==> config.mk <==
export PLATFORM = ihp-sg13g2
export DESIGN_NAME = game_sequencer_flat
export DESIGN_NICKNAME = d
export VERILOG_FILES = /design/src/rtl/game_pkg.sv /design/src/rtl/game_sequencer_if.sv /design/src/rtl/game_sequencer_step_timer.sv /design/src/rtl/game_sequencer.sv /design/src/flat_wrapper.sv
export SDC_FILE = /design/constraint.sdc
export NUM_CORES = 1
export LEC_CHECK = 0
export BUFFER_PORTS_ARGS = -buffer_cell sg13g2_buf_2
export CORE_UTILIZATION = 35
export DETAILED_ROUTE_END_ITERATION = 12
export GPL_TIMING_DRIVEN = 0
export PLACE_DENSITY = 0.58
export REMOVE_ABC_BUFFERS = 1
export SETUP_SLACK_MARGIN = 0.4
export SLEW_MARGIN = 10
export SYNTH_ARGS = -nofsm -noshare
export SYNTH_HDL_FRONTEND = slang
export SYNTH_SLANG_ARGS = --single-unit
==> constraint.sdc <==
create_clock -name pixel_clk -period 1.5 [get_ports pixel_clk]
set_clock_uncertainty 0.15 [all_clocks]
set_input_delay 0.15 -clock pixel_clk [delete_from_list [all_inputs] [get_ports pixel_clk]]
set_output_delay 0.15 -clock pixel_clk [all_outputs]
set_load 0.02 [all_outputs]
==> src/rtl/game_pkg.sv <==
// rtl/game_pkg.sv - shared state encoding, default tick constants and width helper for game_sequencer
package game_pkg;

  typedef enum logic [2:0] {
    ST_IDLE  = 3'd0,
    ST_INIT  = 3'd1,
    ST_RUN   = 3'd2,
    ST_WAIT  = 3'd3,
    ST_CHECK = 3'd4,
    ST_PAUSE = 3'd5,
    ST_OVER  = 3'd6
  } state_e;

  localparam int TICK_BASE_DEF = 2500000;
  localparam int TICK_MIN_DEF  = 625000;
  localparam int TICK_STEP_DEF = 125000;
  localparam int SCORE_W_DEF   = 8;

  // Bits needed to hold any value in 0..max_val
  function automatic int cnt_width(input int max_val);
    return $clog2(max_val + 1);
  endfunction

endpackage

==> src/rtl/game_sequencer_if.sv <==
// rtl/game_sequencer_if.sv - control/collision/status bundle between game_sequencer and its environment
interface game_sequencer_if #(
  parameter int SCORE_W = game_pkg::SCORE_W_DEF
);
  logic               start;
  logic               enter;
  logic               hit_pear;
  logic               hit_wall;
  logic               hit_body;
  logic               init;
  logic               step;
  logic               grow;
  logic               game_over;
  logic [2:0]         state;
  logic [SCORE_W-1:0] score;

  modport master (
    output start, enter, hit_pear, hit_wall, hit_body,
    input  init, step, grow, game_over, state, score
  );

  modport slave (
    input  start, enter, hit_pear, hit_wall, hit_body,
    output init, step, grow, game_over, state, score
  );
endinterface

==> src/rtl/game_sequencer_step_timer.sv <==
// rtl/game_sequencer_step_timer.sv - step_timer: step divider plus optional speed-up (GAME_SEQUENCER_SPEEDUP_EN)
module step_timer
  import game_pkg::*;
#(
  parameter int TICK_BASE = TICK_BASE_DEF,
  parameter int TICK_MIN  = TICK_MIN_DEF,
  parameter int TICK_STEP = TICK_STEP_DEF,
  parameter int CNT_W     = cnt_width(TICK_BASE)
) (
  input  logic             clk,
  input  logic             rst_n,
  input  logic             clear,   // back to base period, divider at base-1
  input  logic             load,    // reload divider from current period
  input  logic             hold,    // freeze divider
  input  logic             grow,    // a pear was eaten
  output logic [CNT_W-1:0] period,
  output logic             expire
);

  localparam logic [CNT_W-1:0] BASE    = CNT_W'(TICK_BASE);
  localparam logic [CNT_W-1:0] BASE_M1 = CNT_W'(TICK_BASE - 1);

`ifdef GAME_SEQUENCER_SPEEDUP_EN
  localparam logic [CNT_W-1:0] MIN_P  = CNT_W'(TICK_MIN);
  localparam logic [CNT_W-1:0] STEP_P = CNT_W'(TICK_STEP);
  localparam logic [CNT_W:0]   FLOOR  = (CNT_W + 1)'(TICK_MIN + TICK_STEP);

  logic [CNT_W-1:0] period_q, period_d;

  // Each grow shortens the period by one step, never dropping below the minimum
  always_comb begin
    period_d = period_q;
    if (clear) begin
      period_d = BASE;
    end else if (grow) begin
      if ({1'b0, period_q} >= FLOOR) period_d = period_q - STEP_P;
      else                           period_d = MIN_P;
    end
  end

  // Period register; only consulted at divider reload
  always_ff @(posedge clk or negedge rst_n) begin
    if (!rst_n) period_q <= BASE;
    else        period_q <= period_d;
  end

  assign period = period_q;
`else
  logic unused_grow;
  assign unused_grow = grow;
  assign period      = BASE;
`endif

  logic [CNT_W-1:0] div_q, div_d;

  // Divider: clear beats reload beats freeze; parks at zero rather than wrapping
  always_comb begin
    div_d = div_q;
    if (clear)                         div_d = BASE_M1;
    else if (load)                     div_d = period - CNT_W'(1);
    else if (!hold && div_q != '0)     div_d = div_q - CNT_W'(1);
  end

  // Divider register
  always_ff @(posedge clk or negedge rst_n) begin
    if (!rst_n) div_q <= BASE_M1;
    else        div_q <= div_d;
  end

  assign expire = (div_q == '0);

endmodule

==> src/rtl/game_sequencer.sv <==
// rtl/game_sequencer.sv - dragon game control FSM; optional speed-up via GAME_SEQUENCER_SPEEDUP_EN
module game_sequencer
  import game_pkg::*;
#(
  parameter int TICK_BASE = TICK_BASE_DEF,
  parameter int TICK_MIN  = TICK_MIN_DEF,
  parameter int TICK_STEP = TICK_STEP_DEF,
  parameter int SCORE_W   = SCORE_W_DEF
) (
  input  logic               pixel_clk,
  input  logic               rst_n,
  game_sequencer_if.slave    bus
);

  localparam int CNT_W = cnt_width(TICK_BASE);

  state_e             state_q, state_d;
  logic               wait_q, wait_d;
  logic [SCORE_W-1:0] score_q, score_d;
  logic               step_c, grow_c, init_c;
  logic               t_load, t_hold, t_clear, expire;
  logic [CNT_W-1:0]   cur_period_unused;

  step_timer #(
    .TICK_BASE (TICK_BASE),
    .TICK_MIN  (TICK_MIN),
    .TICK_STEP (TICK_STEP),
    .CNT_W     (CNT_W)
  ) u_timer (
    .clk    (pixel_clk),
    .rst_n  (rst_n),
    .clear  (t_clear),
    .load   (t_load),
    .hold   (t_hold),
    .grow   (grow_c),
    .period (cur_period_unused),
    .expire (expire)
  );

  // Next state, pulses and timer controls; start low overrides everything
  always_comb begin
    state_d = state_q;
    step_c  = 1'b0;
    grow_c  = 1'b0;
    init_c  = 1'b0;
    t_load  = 1'b0;
    t_hold  = 1'b0;
    t_clear = 1'b0;
    case (state_q)
      ST_IDLE: begin
        t_clear = 1'b1;
        if (bus.start) state_d = ST_INIT;
      end
      ST_INIT: begin
        init_c  = 1'b1;
        t_clear = 1'b1;
        state_d = ST_RUN;
      end
      ST_RUN: begin
        if (expire) begin
          step_c  = 1'b1;
          t_load  = 1'b1;
          state_d = ST_WAIT;
        end else if (bus.enter) begin
          t_hold  = 1'b1;
          state_d = ST_PAUSE;
        end
      end
      ST_WAIT: begin
        if (wait_q) state_d = ST_CHECK;
      end
      ST_CHECK: begin
        if (bus.hit_wall || bus.hit_body) begin
          state_d = ST_OVER;
        end else begin
          grow_c  = bus.hit_pear;
          state_d = ST_RUN;
        end
      end
      ST_PAUSE: begin
        t_hold = 1'b1;
        if (bus.enter) state_d = ST_RUN;
      end
      ST_OVER: begin
        t_hold = 1'b1;
      end
      default: begin
        state_d = ST_IDLE;
      end
    endcase
    if (!bus.start) begin
      state_d = ST_IDLE;
      step_c  = 1'b0;
      grow_c  = 1'b0;
      init_c  = 1'b0;
      t_load  = 1'b0;
      t_hold  = 1'b0;
      t_clear = 1'b1;
    end
  end

  // WAIT phase toggle and saturating score
  always_comb begin
    wait_d  = (state_q == ST_WAIT) ? ~wait_q : 1'b0;
    score_d = score_q;
    if (init_c)                        score_d = '0;
    else if (grow_c && score_q != '1)  score_d = score_q + SCORE_W'(1);
  end

  // State, wait-phase and score registers
  always_ff @(posedge pixel_clk or negedge rst_n) begin
    if (!rst_n) begin
      state_q <= ST_IDLE;
      wait_q  <= 1'b0;
      score_q <= '0;
    end else begin
      state_q <= state_d;
      wait_q  <= wait_d;
      score_q <= score_d;
    end
  end

  assign bus.init      = init_c;
  assign bus.step      = step_c;
  assign bus.grow      = grow_c;
  assign bus.game_over = (state_q == ST_OVER);
  assign bus.state     = state_q;
  assign bus.score     = score_q;

endmodule

==> src/flat_wrapper.sv <==
// flat-port wrapper written by rule: the top's interface ports become plain ports
module game_sequencer_flat import game_pkg::*;
#(
  parameter int TICK_BASE = TICK_BASE_DEF,
  parameter int TICK_MIN  = TICK_MIN_DEF,
  parameter int TICK_STEP = TICK_STEP_DEF,
  parameter int SCORE_W   = SCORE_W_DEF
)
  (pixel_clk, rst_n, bus_start, bus_enter, bus_hit_pear, bus_hit_wall, bus_hit_body, bus_init, bus_step, bus_grow, bus_game_over, bus_state, bus_score);
  game_sequencer_if #(.SCORE_W(SCORE_W)) bus_i ();
  input  logic pixel_clk;
  input  logic rst_n;
  input wire logic [$bits(bus_i.start)-1:0] bus_start;
  input wire logic [$bits(bus_i.enter)-1:0] bus_enter;
  input wire logic [$bits(bus_i.hit_pear)-1:0] bus_hit_pear;
  input wire logic [$bits(bus_i.hit_wall)-1:0] bus_hit_wall;
  input wire logic [$bits(bus_i.hit_body)-1:0] bus_hit_body;
  output wire logic [$bits(bus_i.init)-1:0] bus_init;
  output wire logic [$bits(bus_i.step)-1:0] bus_step;
  output wire logic [$bits(bus_i.grow)-1:0] bus_grow;
  output wire logic [$bits(bus_i.game_over)-1:0] bus_game_over;
  output wire logic [$bits(bus_i.state)-1:0] bus_state;
  output wire logic [$bits(bus_i.score)-1:0] bus_score;
  assign bus_i.start = bus_start;
  assign bus_i.enter = bus_enter;
  assign bus_i.hit_pear = bus_hit_pear;
  assign bus_i.hit_wall = bus_hit_wall;
  assign bus_i.hit_body = bus_hit_body;
  assign bus_init = bus_i.init;
  assign bus_step = bus_i.step;
  assign bus_grow = bus_i.grow;
  assign bus_game_over = bus_i.game_over;
  assign bus_state = bus_i.state;
  assign bus_score = bus_i.score;
  game_sequencer #(.TICK_BASE(TICK_BASE), .TICK_MIN(TICK_MIN), .TICK_STEP(TICK_STEP), .SCORE_W(SCORE_W)) u_core (.pixel_clk(pixel_clk), .rst_n(rst_n), .bus(bus_i));
endmodule
==> out/summary.txt <==
Period minus WS final: 1.59 ns
Cell Pwr Density: 437 nW/µm²
total CTS buffers: 9
type of origin of the critical path: flip-flop
number of core rows: 26
vias in the first global route: 1,937
Max Cap Viol: 0
Seq cells post-synth: 34
hold slack: 0.0530 ns
Gate Count Post-Synth: 219
status: finished with violations
Antenna Cells: 0
initial antenna violation count: 0
slack of the critical path: -0.0884 ns
maximum fanout along the worst path: 3
Total GRT Usage: 5.70%
final instance area: 4830 µm²
effective utilization at floorplan: 35.7%
CP Capture Type: primary output
Data arrival, critical path: 1.29 ns
RSZ-0062 raised after global routing: yes
critical path class: reg -> out
die area: 18,300 µm²
RePlAce Congestion: 0.436
CTS sink cnt: 34
final hold violation count: 0
Detailed Place HPWL: 4570 µm
DRT Pass-1 Iters: 4
largest net degree at the start of global routing: 9
Data required, critical path: 1.20 ns
failing checks: setup timing
Via Count: 1,936
placed cells: 248
Hold Crit Class: in -> reg
CTS clk-pin slew, worst paths: 0.04 ns
Ys Warns: 1
static leakage: 338 nW
grt ovf: 0
final worst-path cycle share: 106%
I/O Buffers: 21
worst slew pin tran: 0.253 ns
share of cells above drive strength 1: 32.0%
post-layout util: 49.3%
Die Wd: 135 µm
max-slew violation count: 0
Final nets: 325
Max VDD drop: 3360 µV
tap cells: 0
root buffer cell: buf_4
sequential fraction of the synthesis area: 47.5%
Via density: 6.01
H-tree Lvls: 3
leading cell types in the layout, fill and taps excluded: 52 x buf_1, 28 x buf_2, 24 x dfrbpq_1
synthesized area per cell: 16.0 µm²
DRT Wirelength: 7380 µm
pre-CTS setup slack: -0.567 ns
most common cell after layout, fill and taps aside: buf_1
Post-DP Area: 3730 µm²
Most used DFF post-synth: dfrbpq_1
IO Pins: 22
CTS Hold Bufs: 0
DR WL/cell: 22.9 µm
Non-Filler Instances: 322
DRC: 0
Highest Clock Rate: 0.630 GHz
post-route setup TNS: -0.355 ns
core area: 9810 µm²
max-fanout violation count: 0
DIE HEIGHT: 135 µm
first-pass GRT wire length: 11,700 µm
Routed Antenna Nets: 0
Worst-Skew Late Latency: 0.22 ns
CTS Buffer Depth: 2
Detailed Route Iter0 Violations: 139
Post-Syn Area: 3510 µm²
Rel. slew slack: 89.9%
area grow syn2layout: 37.8%
Netlist cell types: 34
CTS tree: done
Setup Viol. Count Final: 14
Design Power: 2.11 mW
kinds of logic (layout without fill, tap and decap cells):
family          Yosys count  after routing  synth area share, %
simple gates            105            105                 29.1
compound gates           43             43                 12.2
flops                    34             34                 47.5
xor+xnor                 11             11                 4.55
buf+inv                  22            125                 4.66
mux                       4              4                 2.07
layout make-up:
cell class	instances	area, µm²
multi-input cells	163	1840
fillers	588	4980
flip-flops and latches	34	1680
inverters	14	79.8
clock inverters	6	32.7
clock buffers	9	131
repair buffers	96	1070
per-layer routing:
| metal | wire length [µm] | GRT usage (%) | vias up |
|---|---|---|---|
| Metal5 | 0 | 0 | - |
| Metal4 | 246 | 0.181 | 0 |
| Metal2 | 4410 | 15.3 | 887 |
| Metal3 | 2720 | 8.14 | 45 |
| Metal1 | - | - | 1004 |
synth_stat cells, drive strengths merged, types with 5 or more instances:
master | count | area, µm²
dfrbpq | 34 | 1670
nor2 | 24 | 178
o21ai | 19 | 172
a21oi | 18 | 174
inv | 14 | 76.2
nor3 | 12 | 116
nand2 | 10 | 72.6
nand3 | 10 | 90.7
buf | 8 | 87.1
or3 | 8 | 102
xnor2 | 7 | 102
nand4 | 6 | 65.3
nor2b | 6 | 54.4
nand2b | 5 | 45.4
nor4 | 5 | 76.2
or2 | 5 | 47.2
flip-flops by register name, indices dropped and copies added (netlist names):
register,cells
u_core.u_timer.div_q,22
u_core.bus.score,8
u_core.bus.state,3
u_core.wait_q,1
critical path: stages (launching register included):
cell and delay, ns:
dfrbpq_2 0.20, nand4_1 0.16, buf_2 0.13, nor3_2 0.14
nand4_1 0.21, nor2_1 0.11, buf_2 0.12
path summary, 6_finish.rpt:
path,from,to,slack [ns],cells past startpoint
max,u_core.u_timer.div_q[1],bus_step,-0.09,6
min,bus_enter,u_core.bus.state[2],0.05,3
max reg2reg,u_core.u_timer.div_q[1],u_core.u_timer.div_q[4],-0.05,10
min reg2reg,u_core.wait_q,u_core.wait_q,0.15,1
max in group asynchronous,rst_n,u_core.u_timer.div_q[11],0.48,4
min in group asynchronous,rst_n,u_core.u_timer.div_q[14],0.13,2
power breakdown:
group,switching [mW],total [mW],internal (mW)
Combinational,0.190,0.385,0.195
Sequential,0.0136,1.28,1.26
Clock,0.220,0.452,0.231
Total,0.423,2.11,1.69
repair_timing:
item	CTS	global route
endpoints found under the setup margin	37	37
hold endpoints to repair	0	0
setup buffers	43	16
gates resized for setup	70	18
pin swaps	40	22
No activity file was read; power rests on OpenSTA's default activity.
